==> src/rtl/uart_pkg.sv <==
// Shared constants and state encoding for the UART transmit path.
// The 11-bit frame layout is fixed: start, 7 data bits, d9, d10, stop.
package uart_pkg;

  localparam int FRAME_BITS = 11;
  localparam int BAUD_W_DEF = 19;

  localparam logic [FRAME_BITS-1:0] IDLE_SR   = '1;
  localparam logic                  START_BIT = 1'b0;
  localparam logic                  STOP_BIT  = 1'b1;

  // TX_LOAD is the load_d cycle; TX_SHIFT is the doit phase.
  typedef enum logic [1:0] {
    TX_IDLE  = 2'd0,
    TX_LOAD  = 2'd1,
    TX_SHIFT = 2'd2
  } tx_state_e;

endpackage : uart_pkg

==> src/rtl/uart_tx_engine_decode.sv <==
// Parity / bit-9 / bit-10 decode for the transmit frame.
// Produces the two bits that follow the seven low data bits on the line.
module uart_tx_engine_decode (
  input  logic       eight,
  input  logic       pen,
  input  logic       ohel,
  input  logic [7:0] d,
  output logic       d9,
  output logic       d10
);

  logic par7;
  logic par8;

  // Even parity makes the total count of ones even; odd inverts that bit.
  assign par7 = (^d[6:0]) ^ ohel;
  assign par8 = (^d)      ^ ohel;

  assign d9  = eight ? d[7] : (pen ? par7 : 1'b1);
  assign d10 = (eight && pen) ? par8 : 1'b1;

endmodule : uart_tx_engine_decode

==> src/rtl/uart_tx_engine.sv <==
// UART transmit serializer: latches a byte on load, builds an 11-bit frame
// and shifts it out LSB-first on tx, one bit every k clocks.
module uart_tx_engine
  import uart_pkg::*;
#(
  parameter int BAUD_W = BAUD_W_DEF
) (
  input  logic              clk,
  input  logic              reset_n,
  input  logic              load,
  input  logic [7:0]        data,
  input  logic              eight,
  input  logic              pen,
  input  logic              ohel,
  input  logic [BAUD_W-1:0] k,
  output logic              tx,
  output logic              txrdy
);

  tx_state_e             state_q;
  logic [FRAME_BITS-1:0] sr_q;
  logic [3:0]            bit_cnt_q;
  logic [BAUD_W-1:0]     baud_cnt_q;
  logic [7:0]            ldata_q;
  logic                  txrdy_q;

  logic d9;
  logic d10;
  logic btu;
  logic frame_end;

  uart_tx_engine_decode u_decode (
    .eight (eight),
    .pen   (pen),
    .ohel  (ohel),
    .d     (ldata_q),
    .d9    (d9),
    .d10   (d10)
  );

  assign btu       = (baud_cnt_q == k - 1'b1);
  assign frame_end = btu && (bit_cnt_q == 4'(FRAME_BITS - 1));

  // NOTE: every register, the shift register included, sits on the async
  // reset so tx and txrdy return to idle the moment reset_n falls.
  always_ff @(posedge clk or negedge reset_n) begin
    if (!reset_n) begin
      state_q    <= TX_IDLE;
      sr_q       <= IDLE_SR;
      bit_cnt_q  <= '0;
      baud_cnt_q <= '0;
      ldata_q    <= '0;
      txrdy_q    <= 1'b1;
    end else begin
      case (state_q)
        TX_IDLE: begin
          if (load && txrdy_q) begin
            ldata_q <= data;
            txrdy_q <= 1'b0;
            state_q <= TX_LOAD;
          end
        end
        TX_LOAD: begin
          sr_q       <= {STOP_BIT, d10, d9, ldata_q[6:0], START_BIT};
          bit_cnt_q  <= '0;
          baud_cnt_q <= '0;
          state_q    <= TX_SHIFT;
        end
        TX_SHIFT: begin
          if (btu) begin
            baud_cnt_q <= '0;
            sr_q       <= {STOP_BIT, sr_q[FRAME_BITS-1:1]};
            if (frame_end) begin
              bit_cnt_q <= '0;
              txrdy_q   <= 1'b1;
              state_q   <= TX_IDLE;
            end else begin
              bit_cnt_q <= bit_cnt_q + 1'b1;
            end
          end else begin
            baud_cnt_q <= baud_cnt_q + 1'b1;
          end
        end
        default: state_q <= TX_IDLE;
      endcase
    end
  end

  // tx comes straight from a flop; the shift register idles at all ones.
  assign tx    = sr_q[0];
  assign txrdy = txrdy_q;

endmodule : uart_tx_engine
==> config.mk <==
export PLATFORM = asap7
export DESIGN_NAME = uart_tx_engine
export DESIGN_NICKNAME = d
export VERILOG_FILES = /design/src/rtl/uart_pkg.sv /design/src/rtl/uart_tx_engine_decode.sv /design/src/rtl/uart_tx_engine.sv
export SDC_FILE = /design/constraint.sdc
export NUM_CORES = 1
export LEC_CHECK = 0
export BUFFER_PORTS_ARGS = -buffer_cell BUFx3_ASAP7_75t_R
export CAP_MARGIN = 20
export CELL_PAD_IN_SITES_DETAIL_PLACEMENT = 1
export CELL_PAD_IN_SITES_GLOBAL_PLACEMENT = 1
export CORE_ASPECT_RATIO = 1.2
export CORE_MARGIN = 2
export CORE_UTILIZATION = 44
export CORNER = TC
export DETAILED_ROUTE_END_ITERATION = 8
export GPL_ROUTABILITY_DRIVEN = 0
export PLACE_DENSITY_LB_ADDON = 0.25
export SYNTH_ARGS = -nofsm -noshare
export SYNTH_HDL_FRONTEND = slang
export SYNTH_SLANG_ARGS = --single-unit
==> constraint.sdc <==
# times in ps, capacitances in fF
create_clock -name clk -period 415 [get_ports clk]
set_input_delay 62.25 -clock clk [delete_from_list [all_inputs] [get_ports clk]]
set_output_delay 62.25 -clock clk [all_outputs]
set_load 1 [all_outputs]
Word level (Yosys, flattened, before mapping)
Cells that the tools add are included.

word-level totals
  word-level logic and storage cells = 48
  bits in registers = 45
  bits of input ports = 33
  output and inout bits = 2

cells by class
  reductions and logical operators = 12
  multiplexer cells = 18
  eq/ne operators = 7
  bitwise gates (word level) = 2
  add/subtract/negate cells = 3

operators by type and width
  operator                                             count
  case mux 19 bit (2 select lines)                     1
  case mux 11 bit (2 select lines)                     1
  adder 19 x 1 -> 19 bit (second input constant)       1
  == test 19 bit                                       1
  2-to-1 mux 19 bit                                    1
  subtractor 19 x 1 -> 19 bit (second input constant)  1
  2-to-1 mux 11 bit                                    1
  2-to-1 mux 4 bit                                     2
  case mux 4 bit (2 select lines)                      1
  XOR reduction 8 bit                                  1
  XOR reduction 7 bit                                  1
  2-to-1 mux 1 bit                                     6
  2-to-1 mux 2 bit                                     3
  inequality test 2 bit (second input constant)        3
  case mux 2 bit (3 select lines)                      1
  adder 4 x 1 -> 4 bit (second input constant)         1
  == test 4 bit (second input constant)                1
  AND reduction 2 bit                                  2
  AND reduction 4 bit                                  1
  nonzero test 2 bit                                   2
  logical AND 1 bit                                    3
  AND reduction 3 bit                                  1
  == test 2 x 1 -> 1 bit (second input constant)       1
  == test 2 bit (second input constant)                1
  other kinds (3)                                      4

Depth between registers and ports, before layout
Gate-level depths: netlist (run 1).

  word-level depth = 6
  mapped depth = 11

By module
A second synthesis (run 1) with hierarchy kept.

unflattened totals
  cells, all modules = 371
  area, all modules = 47.881 um^2

by module, submodules not included
  module                 sequential area each (um^2)  times used  cells each  area an instance (um^2)
  uart_tx_engine         16.680                       1           358         46.131
  uart_tx_engine_decode  0.000                        1           13          1.750

Worst setup path before layout (run 1)
OpenSTA, ideal clock, no wires.

  kind = input to register
  start = input k[4]
  end = register sr_q[4]
  cell stages on the path = 10
  library setup time = 26.0 ps
  setup slack = -16.3 ps
  arrival = 405.4 ps
  path through = OR5x1 OR3x1 OR4x1 XNOR2x1 OR5x1 OR5x1 BUFx3 AND2x4 BUFx12f OAI22x1

between the ends
  longest elaborated chain between the ends = 4

RTL lines
  what                             RTL line              RTL
  start: declaration               uart_tx_engine.sv:15  input logic [BAUD_W-1:0] k,
  subtractor 19 x 1 -> 19 bit      uart_tx_engine.sv:41  assign btu = (baud_cnt_q == k - 1'b1);
  == test 19 bit                   uart_tx_engine.sv:41
  inequality test 2 bit (no line)  -
  AND reduction 2 bit (no line)    -
  end signal: assignment           uart_tx_engine.sv:64  sr_q <= {STOP_BIT, d10, d9, ldata_q[6:0], START_BIT};
  end signal: assignment           uart_tx_engine.sv:72  sr_q <= {STOP_BIT, sr_q[FRAME_BITS-1:1]};
  end: declaration                 uart_tx_engine.sv:21  logic [FRAME_BITS-1:0] sr_q;

Every way passes these cells.
A chain may end at the register's enable or synchronous reset.

Worst setup path after layout (run 1)
  start = register baud_cnt_q[3]
  end = register sr_q[0]

between the ends
  longest elaborated chain between the ends = 3

RTL lines
  what                             RTL line              RTL
  start: declaration               uart_tx_engine.sv:23  logic [BAUD_W-1:0] baud_cnt_q;
  start signal: assignment         uart_tx_engine.sv:81  baud_cnt_q <= baud_cnt_q + 1'b1;
  == test 19 bit                   uart_tx_engine.sv:41
  inequality test 2 bit (no line)  -
  AND reduction 2 bit (no line)    -

Every way passes these cells.

==> results of run 1 <==
[metrics by stage]
step           std cells  instance area, µm²  setup WS, ps  hold WS, ps  setup TNS [ps]
4_1_cts              528               56.85         2.939        19.63               0
2_1_floorplan        373               47.59        -4.741        35.58          -34.20
3_3_place_gp         521               56.06        -18.67        56.66          -108.8
6_report             529               56.95         5.818        20.90               0
3_5_place_dp         521               56.06        -23.71        58.80          -217.2
5_1_grt              529               56.95       -0.8367        17.21         -0.8367
[area by class of cell]
| cell class | count | share of cell area (%) |
|---|---|---|
| sequential | 44 | 29.29 |
| timing repair buffer | 84 | 13.21 |
| inverter | 26 | 1.997 |
| tie | 44 | 3.379 |
| clock buffer | 7 | 1.382 |
| multi-input combinational | 244 | 46.65 |
| tap | 80 | 4.096 |
[Yosys cell counts]
library cell | instances | area share (%)
OR3x1 | 22 | 4.2
OR2x2 | 7 | 1.3
NAND2x1 | 7 | 1.3
AOI211x1 | 3 | 1.1
AO222x2 | 1 | 0.38
OAI22x1 | 8 | 2.6
OR4x1 | 24 | 5.4
OR5x1 | 9 | 2.3
AND2x2 | 10 | 1.9
XOR2x2 | 9 | 3.2
INVx1 | 26 | 2.5
BUFx12f | 1 | 0.57
OAI21x1 | 6 | 1.5
AO32x1 | 3 | 0.77
AO21x1 | 38 | 7.3
NOR3x1 | 2 | 0.70
BUFx2 | 13 | 2.1
XNOR2x2 | 26 | 9.1
DFFASRHQNx1 | 44 | 36
OA21x2 | 3 | 0.67
AND3x1 | 27 | 5.2
AOI21x1 | 6 | 1.5
AND4x1 | 5 | 1.1
OA211x2 | 6 | 1.5
NOR2x1 | 16 | 3.1
AND2x4 | 1 | 0.32
TIEHIx1 | 1 | 0.096
AO22x1 | 2 | 0.57
AO221x1 | 1 | 0.32
XNOR2x1 | 1 | 0.38
AO22x2 | 1 | 0.32
BUFx3 | 1 | 0.19
[worst reg2reg max path, stage by stage (launching register included)]
cell         delay, ps
DFFASRHQNx1         75
XNOR2x2             45
AO222x2             41
AO21x1              22
OR5x1               37
OR4x1               43
OR5x1               54
BUFx3               31
BUFx6f              21
AND3x1              16
AO21x1              22
[cells by family (layout without fill, tap and decap cells)]
logic type | after synthesis | in the layout | share of synthesized area (%)
compound gates | 78 | 78 | 18.60
simple gates | 130 | 130 | 26.83
xor+xnor | 36 | 36 | 12.66
other cells | 1 | 44 | 0.09569
buf+inv | 41 | 117 | 5.327
flops | 44 | 44 | 36.49
[where the power goes]
| part | switching [mW] | internal [mW] |
|---|---|---|
| registers | 0.0128 | 0.117 |
| logic | 0.0633 | 0.0957 |
| clock network | 0.0391 | 0.0343 |
[repair_timing]
action | in CTS | in global routing
setup endpoints to repair | 0 | 2
setup buffers | 0 | 1
gates resized for setup | 0 | 1
hold buffers | 0 | 0
[placed cells by master, fill, tap and decap left out, types with 2 or more instances in the layout]
| cell type | n |
|---|---|
| BUFx3 | 81 |
| DFFASRHQNx1 | 44 |
| TIEHIx1 | 44 |
| AO21x1 | 38 |
| AND3x1 | 27 |
| INVx1 | 26 |
| XNOR2x2 | 26 |
| OR4x1 | 24 |
| OR3x1 | 21 |
| NOR2x1 | 16 |
| AND2x2 | 10 |
| OR5x1 | 9 |
| XOR2x2 | 9 |
| OAI22x1 | 8 |
| NAND2x1 | 7 |
| OR2x2 | 7 |
| AOI21x1 | 6 |
| OA211x2 | 6 |
| OAI21x1 | 6 |
| AND4x1 | 5 |
| BUFx4 | 5 |
| OA21x2 | 3 |
| AOI211x1 | 3 |
| AO32x1 | 3 |
| BUFx6f | 3 |
| NOR3x1 | 2 |
| AO22x1 | 2 |
[registers in the layout (all words and copies together), names as in the netlist]
name / flops
state_q: 2
bit_cnt_q: 4
sr_q: 10
baud_cnt_q: 19
txrdy: 1
ldata_q: 8
[metal layers]
layer  up-vias  GRT usage [%]  share of wire [%]
M1        1384              -                  -
M2        1980          12.43                 37
M3         131          13.96                 54
M4          18          1.672                6.5
M5           0          1.700                2.6
M6           0              0                  0
M7           -              0                  0
[how the worst min path moves through the flow]
stage                                 start                      to  slack (ps)  cells after the start
after floorplan                     reset_n     sr_q[0]$_DFFE_PN1P_          36                      0
after global placement    txrdy$_DFFE_PN1P_       txrdy$_DFFE_PN1P_          57                      1
after detailed placement  txrdy$_DFFE_PN1P_       txrdy$_DFFE_PN1P_          59                      1
after CTS                           data[6]  ldata_q[6]$_DFFE_PN0P_          20                      2
after global routing                data[7]  ldata_q[7]$_DFFE_PN0P_          17                      2
final                               data[7]  ldata_q[7]$_DFFE_PN0P_          21                      2
==> key figures, run 1 <==
Timing
  • Slew @ Worst Pin: 154.9 ps
  • RSZ-0062 raised after global routing: yes
  • Fin. Hold Viols: 0
  • Fin. max-slew vios: 0
  • Fmax: between 2 and 2.5 GHz
  • Fin crit share: approximately 99%
  • Slew Limit Headroom: 51.61%
  • Setup-failing EPs final: 0
  • Min cycle time layout: 409.2 ps
  • Layout Skew: 3.863 ps

Setup path
  • CP endpoint kind: flop
  • Family with the most delay on the worst path: simple AND/OR/NAND/NOR gates
  • Worst path max stage delay: 75 ps
  • Reg-to-Reg Start: baud_cnt_q[3]$_DFFE_PN0P_
  • R2r setup slk: 6 ps
  • Slowest cell on the critical path: DFFASRHQNx1
  • Critical path endpoint: sr_q[0]$_DFFE_PN1P_
  • Maximum fanout along the worst path: 7
  • Critical Path RT: 469 ps
  • WP depth: 10
  • CP Cell Sequence: XNOR2x2 > AO222x2 > AO21x1 > OR5x1 > OR4x1 > OR5x1 > BUFx3 > BUFx6f > AND3x1 > AO21x1
  • RR Endpoint: sr_q[0]$_DFFE_PN1P_
  • Worst reg2reg path depth: 10
  • WP data arrival: approximately 460 ps
  • CP Buf/Inv Count: 2
  • Setup crit start: baud_cnt_q[3]$_DFFE_PN0P_
  • Critical path class: flop to flop
  • Startpoint Class: flop

Status
  • Run status: completed

Routing
  • Wire length on M2: 371 µm
  • Antenna viol nets, final: 0
  • Drt wl/cell: 1.911 µm
  • Detailed-route DRC error count: 0
  • Initial DRC Count: 74
  • Vias per std cell: between 6 and 7
  • DRT Pass-1 Iters: 3
  • Vias: between 3000 and 4000
  • Drt total wl: 1011 µm
  • Wire length on M4: ~66 µm
  • Wire length on M3: 547 µm

Global routing
  • First-pass GRT wire length: 1657 µm
  • Vias in the first global route: 3456
  • Global router's overall resource usage: between 6 and 7%
  • Congestion Overflow GR: 0
  • Largest net degree at the start of global routing: 45

Synth
  • Total number of yosys warnings: 1
  • Syn_area_per_cell: around 0.14 µm²
  • Post-Synthesis Cells: 330
  • Synth Register Bits: 44
  • Area of the mapped netlist: 45.71 µm²
  • Sequential share of the synthesized area: 36.49%
  • Post-synthesis cell type count: 32

Floorplan
  • Initial core utilization: a little under half
  • Die ar.: 201.8 µm²
  • Placeable Area: roughly 100 µm²
  • Core Rows: 40
  • Chip Height: 15.17 µm
  • Die width: 13.30 µm
  • I/O pin count: 35

Power
  • Cell area power density: 6361 nW/µm²
  • VDD IR-drop max: 1.868 mV
  • PnR Total Power: 362.2 µW
  • Pleak: 44.62 nW

Cells and area
  • Final core occ: 57.11%
  • Area of the multi-input gates: 26.56 µm²
  • Fill count: between 700 and 800
  • Register area: 16.68 µm²
  • Share of cells above drive strength 1: 34.74%
  • P&R area growth vs syn: 24.59%
  • Nets: 482
  • # diodes: 0

Clocking
  • CTS tree: done
  • Clk Latency, worst-skew pair: 57 ps
  • CTS root buf: BUFx4
  • Max Root-Sink Buffers: 2
  • CTS buffer count: 5
  • CTS clk-pin slew, worst paths: 24 ps
  • CTS sink count: between 40 and 50
  • H-tree depth: 2

Run
  • Max Cap Viol: 0

Placement
  • Final HPWL DP: 810 µm
  • Port Buffers: 34

Hold path
  • Hold Crit Class: input pin to flop
(Power assumes the default switching activity.)
==> run 2: changes to the inputs <==
CORE_MARGIN = unset   (was 2)
CORE_UTILIZATION = 48   (was 44)
PLACE_DENSITY_LB_ADDON = 0.1   (was 0.25)
clock period = 430 ps   (was 415 ps; I/O delays follow)
==> run 2 against run 1 <==
Compared with the run above:
- fmax is 0.29% higher
- critical path depth is 1 lower
- core utilization is 1.9 points higher
- design area is 3.4% lower
- non-clock buffer count is 18 lower
- sequential power hardly changed
- global-route usage is 2.7 points higher
- die area is 31% lower
- flip-flop and latch count stayed put
- register-to-register slack better by 16 ps
==> key figures, run 2 (synthesis gave the netlist of run 1 again) <==
Status
  • Run status: completed (unchanged)

Cells and area
  • Share of cells above drive strength 1: 31.94% (was 34.74%)
  • Biggest registers after layout: baud_cnt_q x19, sr_q x10, ldata_q x8 (unchanged)
  • P&R area growth vs syn: 20.38% (was 24.59%)
  • Largest register FFs: 19 (unchanged)
  • Nets: 464 (was 482)
  • Final core occ: 59.01% (was 57.11%)
  • Biggest register: baud_cnt_q (unchanged)
  • Commonest non-fill, non-tap cell in the layout: BUFx3 (unchanged)
  • Fill count: 718 (was 751)
  • Most frequent cells in the layout: BUFx3 (66), DFFASRHQNx1 (44), TIEHIx1 (44) (was BUFx3 (81), DFFASRHQNx1 (44), TIEHIx1 (44))
  • # diodes: 0 (unchanged)
  • Final instance area: 55.02 µm² (was 56.95 µm²)

Timing
  • Fmax: 2.451 GHz (was 2.444 GHz)
  • Slew Limit Headroom: 51.38% (was 51.61%)
  • Slew @ Worst Pin: 155.6 ps (was 154.9 ps)
  • Layout Skew: 4.831 ps (was 3.863 ps)
  • Fin. Hold Viols: 0 (unchanged)
  • Final setup margin: 22.01 ps (was 5.818 ps)
  • Fin. max-slew vios: 0 (unchanged)
  • Min cycle time layout: 408.0 ps (was 409.2 ps)
  • Setup TNS: 0 ps (unchanged)
  • RSZ-0062 raised after global routing: no (was yes)
  • Fin crit share: 94.88% (was 98.60%)
  • Hold_ws: 18.65 ps (was 20.90 ps)
  • Setup-failing EPs final: 0 (unchanged)

Placement
  • Port Buffers: 34 (unchanged)
  • Final HPWL DP: 769.8 µm (was 810 µm)
  • Cell Area, Placed: 54.34 µm² (was 56.06 µm²)
  • Pre-CTS setup slack: -7.392 ps (was -23.71 ps)

Clocking
  • Hold_buf cts: 0 (unchanged)
  • Resize count post-CTS: 0 (unchanged)
  • Setup bufs post-CTS: 0 (unchanged)
  • Clk Latency, worst-skew pair: 56 ps (was 57 ps)
  • Max Root-Sink Buffers: 2 (unchanged)
  • CTS buffer count: 5 (unchanged)
  • CTS sink count: 44 (unchanged)
  • CTS root buf: BUFx2 (was BUFx4)
  • CTS clk-pin slew, worst paths: 38 ps (was 24 ps)
  • CTS tree: done (unchanged)
  • H-tree depth: 2 (unchanged)

Routing
  • DRT Pass-1 Iters: 3 (unchanged)
  • Drt total wl: 983 µm (was 1011 µm)
  • Wire length on M2: 356 µm (was 371 µm)
  • Wire length on M4: 59 µm (was 66 µm)
  • Detailed-route DRC error count: 0 (unchanged)
  • Vias: 3542 (was 3513)
  • Initial DRC Count: 94 (was 74)
  • Vias per std cell: 6.945 (was 6.641)
  • Antenna viol nets, final: 0 (unchanged)
  • Drt wl/cell: 1.927 µm (was 1.911 µm)
  • Wire length on M3: 544 µm (was 547 µm)

Setup path
  • WP data arrival: 444 ps (was 463 ps)
  • CP Cell Sequence: XNOR2x2 > AO222x2 > AO21x1 > OR5x1 > OR4x1 > OR5x1 > BUFx3 > BUFx3 > OAI22x1 (was XNOR2x2 > AO222x2 > AO21x1 > OR5x1 > OR4x1 > OR5x1 > BUFx3 > BUFx6f > AND3x1 > AO21x1)
  • Startpoint Class: flop (unchanged)
  • CP endpoint kind: flop (unchanged)
  • Critical Path RT: 466 ps (was 469 ps)
  • Maximum fanout along the worst path: 6 (was 7)
  • Worst path max stage delay: 77 ps (was 75 ps)
  • Slowest cell on the critical path: DFFASRHQNx1 (unchanged)
  • Critical path class: flop to flop (unchanged)
  • Worst reg2reg path depth: 9 (was 10)

Floorplan
  • Die width: 10.91 µm (was 13.30 µm)
  • Chip Height: 12.69 µm (was 15.17 µm)
  • I/O pin count: 35 (unchanged)
  • Initial core utilization: 49.01% (was 45.83%)
  • Die ar.: 138.4 µm² (was 201.8 µm²)
  • Core Rows: 39 (was 40)
  • Placeable Area: 93.25 µm² (was 99.73 µm²)

Global routing
  • Congestion Overflow GR: 0 (unchanged)
  • Largest net degree at the start of global routing: 45 (unchanged)
  • First-pass GRT wire length: 1615 µm (was 1657 µm)
  • Global router's overall resource usage: 8.854% (was 6.184%)
  • Vias in the first global route: 3465 (was 3456)

Power
  • Cell area power density: 5995 nW/µm² (was 6361 nW/µm²)
  • Pleak: 41.46 nW (was 44.62 nW)
  • VDD IR-drop max: 1.748 mV (was 1.868 mV)

Hold path
  • Hold Crit Class: input pin to asynchronous set/reset pin (was input pin to flop)

Run
  • Max Cap Viol: 0 (unchanged)
==> run 2: final cells by class <==
cell class | instances | area (µm²) | share of cell area [%]
tap | 78 | 2.274 | 4.134
multi-input combinational | 244 | 26.55 | 48.25
sequential | 44 | 16.68 | 30.31
inverter | 26 | 1.137 | 2.067
clock buffer | 8 | 0.6853 | 1.245
timing repair buffer | 66 | 5.774 | 10.49
tie | 44 | 1.925 | 3.498
==> run 2: critical path, delay by kind of cell (launching register included) <==
| kind | cells | cell delay, ps |
|---|---|---|
| xor+xnor | 1 | 45 |
| flops | 1 | 77 |
| buf+inv | 2 | 54 |
| simple gates | 3 | 132 |
| compound gates | 3 | 79 |
==> run 2: power breakdown <==
group | internal, mW | total, mW | switching [mW] | leakage, nW
registers | 0.112 | 0.127 | 0.0150 | 7.38
clock network | 0.0241 | 0.0619 | 0.0378 | 0.716
logic | 0.0841 | 0.141 | 0.0565 | 33.4
==> run 2: routing by layer <==
metal	GRT usage, %	part of all wire (%)
M7	0	0
M6	0	0
M5	2.324	2.2
M4	1.607	6.0
M3	20.36	55
M2	18.29	36
==> run 2: per-stage QoR <==
stage                     total power, mW  std cells
final                              0.3299        510
after global routing               0.3412        510
after CTS                          0.3308        510
after detailed placement           0.2707        502
after global placement             0.2682        502
after floorplan                    0.2382        373
==> run 2: final timing paths <==
kind / slack, ps / from / endpoint
min in group clk: 20 / data[1] / ldata_q[1]$_DFFE_PN0P_
hold reg to reg: 55 / sr_q[8]$_DFFE_PN1P_ / sr_q[8]$_DFFE_PN1P_
setup reg to reg: 22 / baud_cnt_q[3]$_DFFE_PN0P_ / txrdy$_DFFE_PN1P_
hold / removal: 19 / reset_n / baud_cnt_q[18]$_DFFE_PN0P_
setup / recovery: 22 / baud_cnt_q[3]$_DFFE_PN0P_ / txrdy$_DFFE_PN1P_
max in group asynchronous: 326 / reset_n / sr_q[1]$_DFFE_PN1P_
